Note: the PDK is modified. The flow below ran on ASAP7 with modified .lib files, in which the cells' delays, pin capacitances and power were randomly rescaled. The results are therefore not those of the original ASAP7. The other PDK files (.lef, .gds, wire RC) are unchanged.

File: src/rtl/axis_test_checker_pkg.sv
// axis_test_checker_pkg: state encoding, test-pattern field layout and last-word keep helper
package axis_test_checker_pkg;
  typedef enum logic [1:0] {S_UNLOCKED, S_DROP, S_IDLE, S_PKT} state_t;
  localparam int SEQ_MSB = 63;
  localparam int SEQ_LSB = 32;
  localparam int IDX_MSB = 31;
  localparam int IDX_LSB = 0;
  localparam int LEN_MSB = 15;
  localparam int LEN_LSB = 0;
  function automatic logic [7:0] keep_from_len(input logic [15:0] len);
    logic [2:0] r;
    r = 3'(len - 16'd1);
    return 8'hFF >> (3'd7 - r);
  endfunction
endpackage

File: src/rtl/axis_test_checker_keep_gen.sv
// axis_test_checker_keep_gen: payload byte length to last-word tkeep
module axis_test_checker_keep_gen
  import axis_test_checker_pkg::*;
(
  input  logic [15:0] len,
  output logic [7:0]  keep
);
  assign keep = keep_from_len(len);
endmodule

File: config.mk
export PLATFORM = asap7
export DESIGN_NAME = axis_test_checker_keep_gen
export DESIGN_NICKNAME = d
export VERILOG_FILES = /design/src/rtl/axis_test_checker_pkg.sv /design/src/rtl/axis_test_checker_keep_gen.sv
export SDC_FILE = /design/constraint.sdc
export NUM_CORES = 1
export LEC_CHECK = 0
export ABC_AREA = 1
export BC_NLDM_LIB_FILES = /design/modified/asap7sc7p5t_AO_RVT_FF_nldm_211120.lib /design/modified/asap7sc7p5t_INVBUF_RVT_FF_nldm_220122.lib /design/modified/asap7sc7p5t_OA_RVT_FF_nldm_211120.lib /design/modified/asap7sc7p5t_SIMPLE_RVT_FF_nldm_211120.lib /design/modified/asap7sc7p5t_SEQ_RVT_FF_nldm_220123.lib
export BUFFER_PORTS_ARGS = -buffer_cell BUFx3_ASAP7_75t_R
export CORE_AREA = 1 1 5.1 5.3
export CORNER = BC
export DETAILED_ROUTE_END_ITERATION = 8
export DIE_AREA = 0 0 6.1 6.3
export PLACE_DENSITY_LB_ADDON = 0.08
export SETUP_SLACK_MARGIN = 20.0
export SYNTH_ARGS = -nofsm -noshare
export SYNTH_HDL_FRONTEND = slang
export SYNTH_SLANG_ARGS = --single-unit
File: constraint.sdc
# times in ps, capacitances in fF
create_clock -name vclk -period 80
set_input_delay 16 -clock vclk [all_inputs]
set_output_delay 16 -clock vclk [all_outputs]
set_load 10 [all_outputs]
File: asap7_excerpts/config.mk
# Excerpt of asap7/config.mk
# A value set with ?= is a default, which the design's own settings replace.
export DONT_USE_CELLS          = *x1p*_ASAP7* *xp*_ASAP7*
export DONT_USE_CELLS          += SDF* ICG*
export PLACE_DENSITY ?= 0.60
export MIN_ROUTING_LAYER       ?= M2
export MIN_CLK_ROUTING_LAYER   ?= M4
export MAX_ROUTING_LAYER       ?= M7
File: asap7_excerpts/tech.lef
# Excerpt of asap7/lef/asap7_tech_1x_201209.lef
LAYER M1
  TYPE ROUTING ;
  DIRECTION VERTICAL ;
  PITCH 0.036 ;
  WIDTH 0.018 ;
END M1
LAYER M2
  TYPE ROUTING ;
  DIRECTION HORIZONTAL ;
  WIDTH 0.018 ;
  PITCH 0.045 0.036 ;
END M2
LAYER M3
  TYPE ROUTING ;
  DIRECTION VERTICAL ;
  PITCH 0.036 ;
  WIDTH 0.018 ;
END M3
LAYER M4
  TYPE ROUTING ;
  DIRECTION HORIZONTAL ;
  PITCH 0.048 ;
  WIDTH 0.024 ;
END M4
LAYER M5
  TYPE ROUTING ;
  DIRECTION VERTICAL ;
  PITCH 0.048 ;
  WIDTH 0.024 ;
END M5
LAYER M6
  TYPE ROUTING ;
  DIRECTION HORIZONTAL ;
  PITCH 0.064 ;
  WIDTH 0.032 ;
END M6
LAYER M7
  TYPE ROUTING ;
  DIRECTION VERTICAL ;
  PITCH 0.064 ;
  WIDTH 0.032 ;
  TYPE ROUTING ;
  DIRECTION VERTICAL ;
END M7
# Excerpt of asap7/lef/asap7sc7p5t_28_R_1x_220121a.lef
SITE asap7sc7p5t
  CLASS CORE ;
  SIZE 0.054 BY 0.270 ;
END asap7sc7p5t
File: asap7_excerpts/setRC.tcl
# Excerpt of asap7/setRC.tcl
# kohm/um and fF/um, for estimates until the routed wires are extracted.
set_layer_rc -layer M2 -resistance 4.62311E-02 -capacitance 1.84542E-01
set_layer_rc -layer M3 -resistance 3.63251E-02 -capacitance 1.53955E-01
set_layer_rc -layer M4 -resistance 2.03083E-02 -capacitance 1.89434E-01
set_layer_rc -layer M5 -resistance 1.93005E-02 -capacitance 1.71593E-01
set_layer_rc -layer M6 -resistance 1.18619E-02 -capacitance 1.76146E-01
set_layer_rc -layer M7 -resistance 1.25311E-02 -capacitance 1.47030E-01
set_wire_rc -signal -resistance 3.23151E-02 -capacitance 1.73323E-01
set_wire_rc -clock -resistance 5.13971E-02 -capacitance 1.44549E-01
File: asap7_excerpts/modified/cells.lib
/* modified .lib (not the original values) */
/* Excerpt of the modified library that the flow read. It holds, for a selection of cell families,
   the type with the most instances after synthesis of the first run. Some cells of the worst setup
   path after layout of the first run are included. Some of that path's arcs have their delay table,
   with only the index points near the path's slews and loads. Further tables are examples, with
   their first few index points only. All files have the units and conditions of the first.
   Everything else is left out. */
/* /design/modified/asap7sc7p5t_INVBUF_RVT_FF_nldm_220122.lib (modified) */
library (asap7sc7p5t_INVBUF_RVT_FF_nldm_211120) {
  delay_model : table_lookup;
  capacitive_load_unit (1,ff);
  leakage_power_unit : "1pW";
  time_unit : "1ps";
  voltage_unit : "1V";
  input_threshold_pct_fall : 50;
  input_threshold_pct_rise : 50;
  nom_voltage : 0.77;
  output_threshold_pct_fall : 50;
  output_threshold_pct_rise : 50;
  slew_lower_threshold_pct_fall : 10;
  slew_lower_threshold_pct_rise : 10;
  slew_upper_threshold_pct_fall : 90;
  slew_upper_threshold_pct_rise : 90;
  lu_table_template (delay_template_7x7_x1) {
    variable_1 : input_net_transition;
    variable_2 : total_output_net_capacitance;
  }
  cell (BUFx12f_ASAP7_75t_R) {
    area : 0.26244;
    pin (Y) {
      direction : output;
      function : "A";
      timing () {
        related_pin : "A";
        timing_sense : positive_unate;
        timing_type : combinational;
        cell_fall (delay_template_7x7_x1) {
          index_1 ("5, 10, 20");
          index_2 ("5.76, 11.52, 23.04");
          values ( \
            "7.71876, 8.81931, 10.6555", \
            "8.72852, 9.82989, 11.68", \
            "10.6248, 11.7346, 13.5957" \
          );
        }
      }
    }
    pin (A) {
      direction : input;
      capacitance : 1.95131;
    }
  }
  cell (BUFx6f_ASAP7_75t_R) {
    area : 0.1458;
    leakage_power () {
      value : 438.362;
    }
    pin (Y) {
      direction : output;
      function : "A";
      timing () {
        related_pin : "A";
        timing_sense : positive_unate;
        timing_type : combinational;
        cell_rise (delay_template_7x7_x1) {
          index_1 ("5, 10");
          index_2 ("5.76, 11.52");
          values ( \
            "8.11333, 9.96395", \
            "9.10054, 10.9351" \
          );
        }
      }
    }
    pin (A) {
      direction : input;
      capacitance : 0.99987;
    }
  }
  cell (INVx1_ASAP7_75t_R) {
    area : 0.04374;
    leakage_power () {
      value : 40.4441;
    }
    pin (Y) {
      direction : output;
      function : "!A";
      timing () {
        related_pin : "A";
        timing_sense : negative_unate;
        timing_type : combinational;
        cell_rise (delay_template_7x7_x1) {
          index_1 ("5, 10");
          index_2 ("0.72, 1.44, 2.88");
          values ( \
            "4.63325, 6.39499, 9.84474", \
            "5.95176, 7.89517, 11.3294" \
          );
        }
      }
    }
    pin (A) {
      direction : input;
      capacitance : 0.656367;
    }
  }
}
/* /design/modified/asap7sc7p5t_SIMPLE_RVT_FF_nldm_211120.lib (modified) */
library (asap7sc7p5t_SIMPLE_RVT_FF_nldm_250407) {
  lu_table_template (delay_template_7x7) {
    variable_1 : input_net_transition;
    variable_2 : total_output_net_capacitance;
  }
  power_lut_template (power_template_7x7) {
    variable_1 : input_transition_time;
    variable_2 : total_output_net_capacitance;
  }
  cell (AND2x2_ASAP7_75t_R) {
    area : 0.08748;
    cell_leakage_power : 125.204;
    leakage_power () {
      value : 125.204;
    }
    pin (Y) {
      direction : output;
      function : "(A * B)";
      timing () {
        related_pin : "A";
        timing_sense : positive_unate;
        timing_type : combinational;
        cell_rise (delay_template_7x7) {
          index_1 ("5, 10, 20");
          index_2 ("1.44, 2.88");
          values ( \
            "8.50268, 9.9586", \
            "9.07021, 10.5247", \
            "10.0831, 11.5453" \
          );
        }
      }
      internal_power () {
        related_pin : "B";
        rise_power (power_template_7x7) {
          index_1 ("5, 10");
          index_2 ("1.44, 2.88");
          values ( \
            "0.843112, 0.871267", \
            "0.830363, 0.854973" \
          );
        }
      }
    }
    pin (A) {
      direction : input;
      capacitance : 0.520285;
    }
    pin (B) {
      direction : input;
      capacitance : 0.53085;
    }
  }
  cell (NAND2x2_ASAP7_75t_R) {
    area : 0.1458;
    cell_leakage_power : 331.527;
    leakage_power () {
      value : 331.527;
    }
    pin (Y) {
      direction : output;
      function : "(!A) + (!B)";
      timing () {
        related_pin : "A";
        timing_sense : negative_unate;
        timing_type : combinational;
        cell_rise (delay_template_7x7) {
          index_1 ("5, 10");
          index_2 ("1.44, 2.88");
          values ( \
            "6.85498, 8.65068", \
            "8.32027, 10.1269" \
          );
        }
      }
    }
    pin (A) {
      direction : input;
      capacitance : 1.63729;
    }
    pin (B) {
      direction : input;
      capacitance : 1.73297;
    }
  }
  cell (NOR2x2_ASAP7_75t_R) {
    area : 0.1458;
    cell_leakage_power : 99.0882;
    leakage_power () {
      value : 99.0882;
    }
    pin (Y) {
      direction : output;
      function : "(!A * !B)";
      timing () {
        related_pin : "A";
        timing_sense : negative_unate;
        timing_type : combinational;
        cell_rise (delay_template_7x7) {
          index_1 ("5, 10");
          index_2 ("2.88, 5.76");
          values ( \
            "5.16716, 7.38851", \
            "5.91581, 8.15067" \
          );
        }
      }
      internal_power () {
        related_pin : "B";
        rise_power (power_template_7x7) {
          index_1 ("5, 10, 20");
          index_2 ("1.44, 2.88");
          values ( \
            "1.24705, 1.27471", \
            "1.21606, 1.24255", \
            "1.2119, 1.22056" \
          );
        }
      }
    }
    pin (A) {
      direction : input;
      capacitance : 1.64448;
    }
    pin (B) {
      direction : input;
      capacitance : 1.73673;
    }
  }
  cell (TIEHIx1_ASAP7_75t_R) {
    area : 0.04374;
    cell_leakage_power : 0.968628;
    leakage_power () {
      value : 0.968628;
    }
    pin (H) {
      direction : output;
      function : "1";
    }
  }
  cell (XOR2x1_ASAP7_75t_R) {
    area : 0.17496;
    cell_leakage_power : 309.223;
    leakage_power () {
      value : 309.223;
    }
    pin (Y) {
      direction : output;
      function : "(A * !B) + (!A * B)";
      internal_power () {
        related_pin : "B";
        rise_power (power_template_7x7) {
          index_1 ("5, 10, 20");
          index_2 ("0.72, 1.44, 2.88");
          values ( \
            "1.10885, 1.13166, 1.1531", \
            "1.08244, 1.10407, 1.12915", \
            "1.068, 1.08146, 1.10209" \
          );
        }
      }
    }
    pin (A) {
      direction : input;
      capacitance : 1.17331;
    }
    pin (B) {
      direction : input;
      capacitance : 1.17087;
    }
  }
  cell (XOR2x2_ASAP7_75t_R) {
    area : 0.16038;
    pin (Y) {
      direction : output;
      function : "(A * !B) + (!A * B)";
      timing () {
        related_pin : "A";
        timing_sense : non_unate;
        timing_type : combinational;
        cell_rise (delay_template_7x7) {
          index_1 ("5, 10, 20");
          index_2 ("1.44, 2.88");
          values ( \
            "13.6131, 15.1367", \
            "14.4778, 16.0038", \
            "15.9817, 17.509" \
          );
        }
      }
    }
    pin (A) {
      direction : input;
      capacitance : 0.68712;
    }
    pin (B) {
      direction : input;
      capacitance : 0.746401;
    }
  }
}
The following results are with the modified .lib, not the original.
Word level (Yosys, flattened, before mapping)
Cells that the tools add are included.

word-level totals
  memories = 0
  memory bits (writable) = 0
  input port bits = 16
  latch bits = 0
  word-level logic and storage cells = 3
  bits in registers = 0
  ROM bits = 0

cells by class
  divide/modulo/power cells = 0
  equality and inequality tests = 0
  shift operators = 1
  reduce and logical (&&, ||, !) cells = 0
  add/subtract/negate cells = 2
  bitwise gates (word level) = 0
  muxes and demuxes = 0
  multipliers = 0
  $lt $le $gt $ge = 0

operators by type and width
  cell                 number
  $shr 8x3->8 const A  1
  $sub 3x1->3 const B  1
  $sub 3x3->3 const A  1

Longest topological paths before layout
Gate-level depths: netlist of the first run.

  word-level depth = 3
  gate-level depth with buffers = 4
  gate-level depth less buffers = 3

Worst setup path before layout of the first run
Ideal clock, no wire load.

  kind = input -> output
  start point = input len[1]
  end point = output keep[1]
  path buffers = 1
  stages = 3
  data arrival time = 55.7 ps
  setup slack = 8.3 ps
  cell sequence = BUFx6f -> NOR3x1 -> INVx1

on the way
  cells in the longest elaborated chain, start to end = 3

ends and longest elaborated chain
  what             RTL line                         RTL
  start, declared  axis_test_checker_keep_gen.sv:5  input logic [15:0] len,
  $sub 3x1->3      axis_test_checker_pkg.sv:12      r = 3'(len - 16'd1);
  $sub 3x3->3      axis_test_checker_pkg.sv:13      return 8'hFF >> (3'd7 - r);
  $shr 8x3->8      axis_test_checker_pkg.sv:13
  end, declared    axis_test_checker_keep_gen.sv:6  output logic [7:0] keep

Every way passes these cells.

Worst setup path in the final report of the first run
  start point = input len[0]
  end point = output keep[4]

The elaborated chain is that of the path after synthesis.

The excerpt's cells in the synthesized netlist of the first run
cells by type
  cell type        number  total area (µm²)
  NOR2x2           4       0.583
  XOR2x1           2       0.350
  AND2x2           2       0.175
  INVx1            2       0.087
  BUFx6f           1       0.146
  NAND2x2          1       0.146
  TIEHIx1          1       0.044
  other types (5)  6       0.539
  total            19      2.070

Worst setup path after layout of the first run, arc by arc
Extracted parasitics: loads include the wires, and delays are computed at the effective capacitance, not at the whole load.

start of the path
  kind = input -> output
  input arrival = 16.0 ps

arc by arc
  cell type  pins    edge in and out  input wire delay (ps)  input transition (ps)  fanout  output load (fF)  arc delay (ps)  arrival at the output (ps)
  BUFx12f    A to Y  fall to fall     0.1                    0.4                    4       4.28              6.3             22.5
  NOR2x2     A to Y  fall to rise     0.8                    4.3                    3       3.02              5.1             28.4
  XOR2x2     A to Y  rise to rise     0.2                    7.2                    1       1.05              13.6            42.1
  BUFx6f     A to Y  rise to rise     0.1                    4.5                    1       10.14             8.9             51.1

at the end point
  data arrival time = 52.1 ps
  required time = 64.0 ps
  setup slack = 11.9 ps

The following results are with the modified .lib, not the original.
==> results of run 1 <==
## power groups by stage
stage / logic (W) / clock network [W] / registers [W]
finish: 0.000136 / 0 / 0
global placement: 0.0000963 / 0 / 0
CTS: 0.000137 / 0 / 0
floorplan: 0.0000745 / 0 / 0
detailed placement: 0.0000964 / 0 / 0
global route: 0.000139 / 0 / 0
## kinds of logic (layout without fill, tap and decap cells)
kind of cell | after synthesis | in the layout | share of synthesized area
xor+xnor | 2 | 2 | 0.169
simple gates | 10 | 10 | 0.599
other cells | 1 | 1 | 0.0211
buf+inv | 6 | 15 | 0.211
## worst min path at each step
stage          slack, ps  depth (start not counted)      end
6_report              57                          4  keep[2]
5_1_grt               58                          4  keep[2]
4_1_cts               58                          4  keep[2]
3_5_place_dp          61                          4  keep[2]
3_3_place_gp          61                          4  keep[2]
2_1_floorplan         45                          2  keep[3]
## tightest hold or removal path, delay by kind of cell
family	cells	cell delay, ps
buffers and inverters	2	15
XOR/XNOR	1	4
AND/OR/NAND/NOR	1	5
## through the flow
stage / setup WS, ps / total power (W) / util
2_1_floorplan: 14.6 / 0.0000745 / -
3_3_place_gp: 5.90 / 0.0000963 / 0.221
3_5_place_dp: 5.95 / 0.0000964 / 0.221
4_1_cts: 12.2 / 0.000137 / 0.303
5_1_grt: 11.0 / 0.000139 / 0.303
6_report: 11.9 / 0.000136 / 0.303
## layout make-up
type / instances / share of cell area
tie: 1 / 0.00880
tap: 30 / 0.176
timing repair buffer: 11 / 0.405
multi-input combinational: 12 / 0.340
inverter: 4 / 0.0704
## routing by layer
| layer | wire length (um) | share of wire |
|---|---|---|
| M2 | 11 | 0.29 |
| M5 | 2 | 0.053 |
| M7 | 0 | 0 |
| M3 | 19 | 0.50 |
| M4 | 4 | 0.11 |
| M6 | 0 | 0 |
## timing repair
action,4_1_cts,5_1_grt
endpoints found under the setup margin,7,7
pin swaps,5,2
setup buffers,1,0
endpoints found under the hold margin,0,0
resized for setup,31,0
## cells in the final DEF, fill, tap and decap left out
cell type  count
NOR2x2         6
INVx8          1
XOR2x2         1
NAND2x2        1
NOR3x1         1
AND2x2         2
TIEHIx1        1
BUFx12f        4
BUFx6f         6
INVx2          1
XOR2x1         1
INVx1          1
INVx5          1
BUFx3          1
==> results.sh, run 1 <==
export IMPL_status="finished clean"
export IMPL_fin_hold_ws_ps=56.9
export IMPL_fp_dieW_um=6.10
export IMPL_seq_power_share=0
export IMPL_ctsHoldBuffers=0
export IMPL_avgViaCountPerCell=2.74
export IMPL_layout_drive_gt1_share=0.857
export IMPL_diodes=0
export IMPL_grt_max_degree=6
export IMPL_drv_slew=0
export IMPL_p_leak_nw=5.93
export IMPL_dp_hpwl_um=36.7
export IMPL_combPwrFrac=1.000
export IMPL_fin_area_um2=4.97
export IMPL_cp_cell_sequence="BUFx12f > NOR2x2 > XOR2x2 > BUFx6f"
export IMPL_multi_input_area_um2=1.69
export IMPL_crit_start="len[0]"
export IMPL_path_max_fanout=4
export IMPL_syn_num_nets=35
export IMPL_drt_pass1_iter_count=1
export IMPL_hp_start="len[1]"
export IMPL_synth_cell_type_count=12
export IMPL_vdd_drop_max_mv=4.82
export IMPL_drt_wirelength_per_cell_um=0.655
export IMPL_nets=46
export IMPL_timing_fmax_mhz=14700
export IMPL_min_period_ps=68.1
export IMPL_netSwitchingFraction=0.450
export IMPL_max_stage_delay_ps=14
export IMPL_avgSynthCellArea_um2=0.109
export IMPL_power_density_nw_per_um2=27400
export IMPL_dp_cells=57
export IMPL_arrival_ps=52
export IMPL_die_height_um=6.30
export IMPL_yosys_area_top_type="NOR2x2"
export IMPL_drt_iter0_markers=0
export IMPL_timing_critical_path_to="keep[4]"
export IMPL_hold_class="input port to output pin"
export IMPL_gp_congestion=0.457
export IMPL_fin_setup_tns_ps=0
export IMPL_setup_viol=0
export IMPL_yosysMostFrequentCell="NOR2x2"
export IMPL_grt_util_m4=0.00688
export IMPL_fin_cells=58
export IMPL_finalHoldViolCount=0
export IMPL_drcViolationCount=0
export IMPL_initial_core_util=0.126
export IMPL_critPathKind="input port to output pin"
export IMPL_p_sw_w=0.0000613
export IMPL_netlist_instances=19
export IMPL_design_seq_count=0
export IMPL_fill_cells=92
export IMPL_fp_row_count=15
export IMPL_ant_nets=0
export IMPL_min_period_over_period=0.851
export IMPL_synthTopCellsByCount="NOR2x2 (4), AND2x2 (2), INVx1 (2), NOR2x1 (2), XOR2x1 (2)"
export IMPL_seqCellArea_um2=0
export IMPL_p_int_w=0.0000749
export IMPL_syn_area_um2=2.07
export IMPL_n_clock_buffer=0
export IMPL_grt_overflow_total=0
export IMPL_critPathBufInv=2
export IMPL_worst_slew_pin_slew_ps=14.5
export IMPL_required_ps=64
export IMPL_die_area_um2=38.4
export IMPL_crit_path_start_kind="input port"
export IMPL_path_depth=4
export IMPL_seq_area_frac_synth=0
export IMPL_clkPwrFrac=0
export IMPL_vias=159
export IMPL_ios=24
export IMPL_syn_to_final_growth_pct=140
export IMPL_grt_pass1_vias=180
export IMPL_gr_usage_m3=0.0293
export IMPL_grtUsagem2=0.0275
export IMPL_placed_area_um2=3.63
export IMPL_critPathCaptureType="output pin"
export IMPL_routed_wl_um=38
export IMPL_synth_top_area_share=0.282
export IMPL_rsz0062_at_grt="yes"
export IMPL_cp_top_family="buffers and inverters"
export IMPL_io_buffers=10
export IMPL_grt_pass1_wl_um=75
export IMPL_slew_headroom=0.955
export IMPL_ys_warn_count=1
export IMPL_busiest_layer="M3"
export IMPL_max_cap_violations=0
export IMPL_slowest_stage="XOR2x2"
export IMPL_coreArea_um2=16.4
export IMPL_ys_top_cells_by_area="NOR2x2 (28%), XOR2x1 (17%), AND2x2 (8.5%)"
export IMPL_track_usage=0.0140
No activity file was read; power rests on OpenSTA's default activity.
==> run 2: changes to the inputs <==
--- a/config.mk
+++ b/config.mk
@@ -12,7 +12,6 @@
 export CORNER = BC
 export DETAILED_ROUTE_END_ITERATION = 8
 export DIE_AREA = 0 0 6.1 6.3
-export PLACE_DENSITY_LB_ADDON = 0.08
 export SETUP_SLACK_MARGIN = 20.0
 export SYNTH_ARGS = -nofsm -noshare
 export SYNTH_HDL_FRONTEND = slang
The following results are with the modified .lib, not the original.
==> results.sh, run 2 (synthesized netlist as in run 1, its figures left out) <==
export IMPL_status="finished clean"
export IMPL_top_layer_used="M5"
export IMPL_syn_to_final_growth_pct=125
export IMPL_timing_fmax_mhz=14800
export IMPL_max_cap_violations=0
export IMPL_seqCellArea_um2=0
export IMPL_min_period_ps=67.7
export IMPL_path_depth=4
export IMPL_drt_pass1_iter_count=1
export IMPL_drcViolationCount=0
export IMPL_most_common_layout_cells="BUFx6f (7), NOR2x2 (5), BUFx12f (3)"
export IMPL_layout_commonest_cell="BUFx6f"
export IMPL_grt_overflow_total=0
export IMPL_drt_iter0_markers=0
export IMPL_multi_input_area_um2=1.63
export IMPL_worst_slew_pin_slew_ps=14.1
export IMPL_io_buffers=10
export IMPL_power_density_nw_per_um2=27700
export IMPL_die_area_um2=38.4
export IMPL_coreArea_um2=16.4
export IMPL_diodes=0
export IMPL_vias=148
export IMPL_hold_class="input port to output pin"
export IMPL_fp_dieW_um=6.10
export IMPL_grt_pass1_vias=172
export IMPL_crit_path_start_kind="input port"
export IMPL_finalHoldViolCount=0
export IMPL_setup_viol=0
export IMPL_n_clock_buffer=0
export IMPL_fin_cells=57
export IMPL_grt_pass1_wl_um=64
export IMPL_hp_start="len[1]"
export IMPL_wl_m2_um=9
export IMPL_wl_m3_um=15
export IMPL_critPathCaptureType="output pin"
export IMPL_max_stage_delay_ps=14
export IMPL_min_path_cells=4
export IMPL_layout_drive_gt1_share=0.815
export IMPL_holdPathEnd="keep[5]"
export IMPL_critPathBufInv=2
export IMPL_dp_hpwl_um=36.3
export IMPL_post_route_util=0.284
export IMPL_routed_wl_um=34
export IMPL_slew_headroom=0.956
export IMPL_critPathKind="input port to output pin"
export IMPL_initial_core_util=0.126
export IMPL_vdd_drop_max_mv=5.55
export IMPL_fill_cells=80
export IMPL_nets=45
export IMPL_ant_nets=0
export IMPL_fp_row_count=15
export IMPL_drt_wirelength_per_cell_um=0.596
export IMPL_m4_length_um=5
export IMPL_ios=24
export IMPL_min_period_over_period=0.847
export IMPL_die_height_um=6.30
export IMPL_path_max_fanout=4
export IMPL_cp_top_family="buffers and inverters"
export IMPL_gp_congestion=0.457
export IMPL_cp_cell_sequence="BUFx12f > NOR2x2 > XOR2x2 > BUFx6f"
export IMPL_p_leak_nw=5.49
export IMPL_dp_cells=57
export IMPL_slowest_stage="XOR2x2"
export IMPL_track_usage=0.0123
export IMPL_post_cts_repair_setup_buffers=0
export IMPL_avgViaCountPerCell=2.60
export IMPL_required_ps=64
export IMPL_fin_setup_tns_ps=0
export IMPL_grt_max_degree=6
export IMPL_drv_slew=0
export IMPL_design_seq_count=0
export IMPL_rsz0062_at_grt="yes"
export IMPL_arrival_ps=52
-- run 2: cell type report --
| type | instances | share of cell area |
|---|---|---|
| inverters | 4 | 0.0656 |
| well taps | 30 | 0.188 |
| tie cells | 1 | 0.00938 |
| repair buffers | 10 | 0.387 |
| multi-input cells | 12 | 0.350 |
-- run 2: timing repair --
action	in CTS	in global routing
cloned	0	0
gates resized for setup	27	0
pin swaps	3	3
endpoints found under the setup margin	7	7
hold buffers	0	0
endpoints found under the hold margin	0	0
-- run 2: report_power, final --
group          switching (W)  leakage (nW)  internal, W  total [W]
Combinational      0.0000596          5.49    0.0000696   0.000129
Clock                      0             0            0          0
Sequential                 0             0            0          0
Total              0.0000596          5.49    0.0000696   0.000129
-- run 2: stage by stage --
step	cell area [um2]	power (W)	worst slack, ps	hold WS [ps]
after floorplan	2.22	0.0000745	14.6	44.8
after global placement	3.63	0.0000962	6.24	61.1
after detailed placement	3.63	0.0000964	5.94	61.2
after CTS	4.67	0.000130	12.2	56.4
after global routing	4.67	0.000132	10.9	57.7
final	4.67	0.000129	12.3	56.5
-- run 2: metal layers --
metal	global-route usage	vias up
M1	-	65
M2	0.0204	67
M7	0	-
M4	0.00688	5
M6	0	0
M5	0.00653	0
M3	0.0260	11
-- run 2: worst max path at each step --
stage	startpoint	end
final	len[0]	keep[4]
after global placement	len[2]	keep[6]
after CTS	len[0]	keep[4]
after detailed placement	len[1]	keep[4]
after floorplan	len[1]	keep[2]
after global routing	len[0]	keep[4]
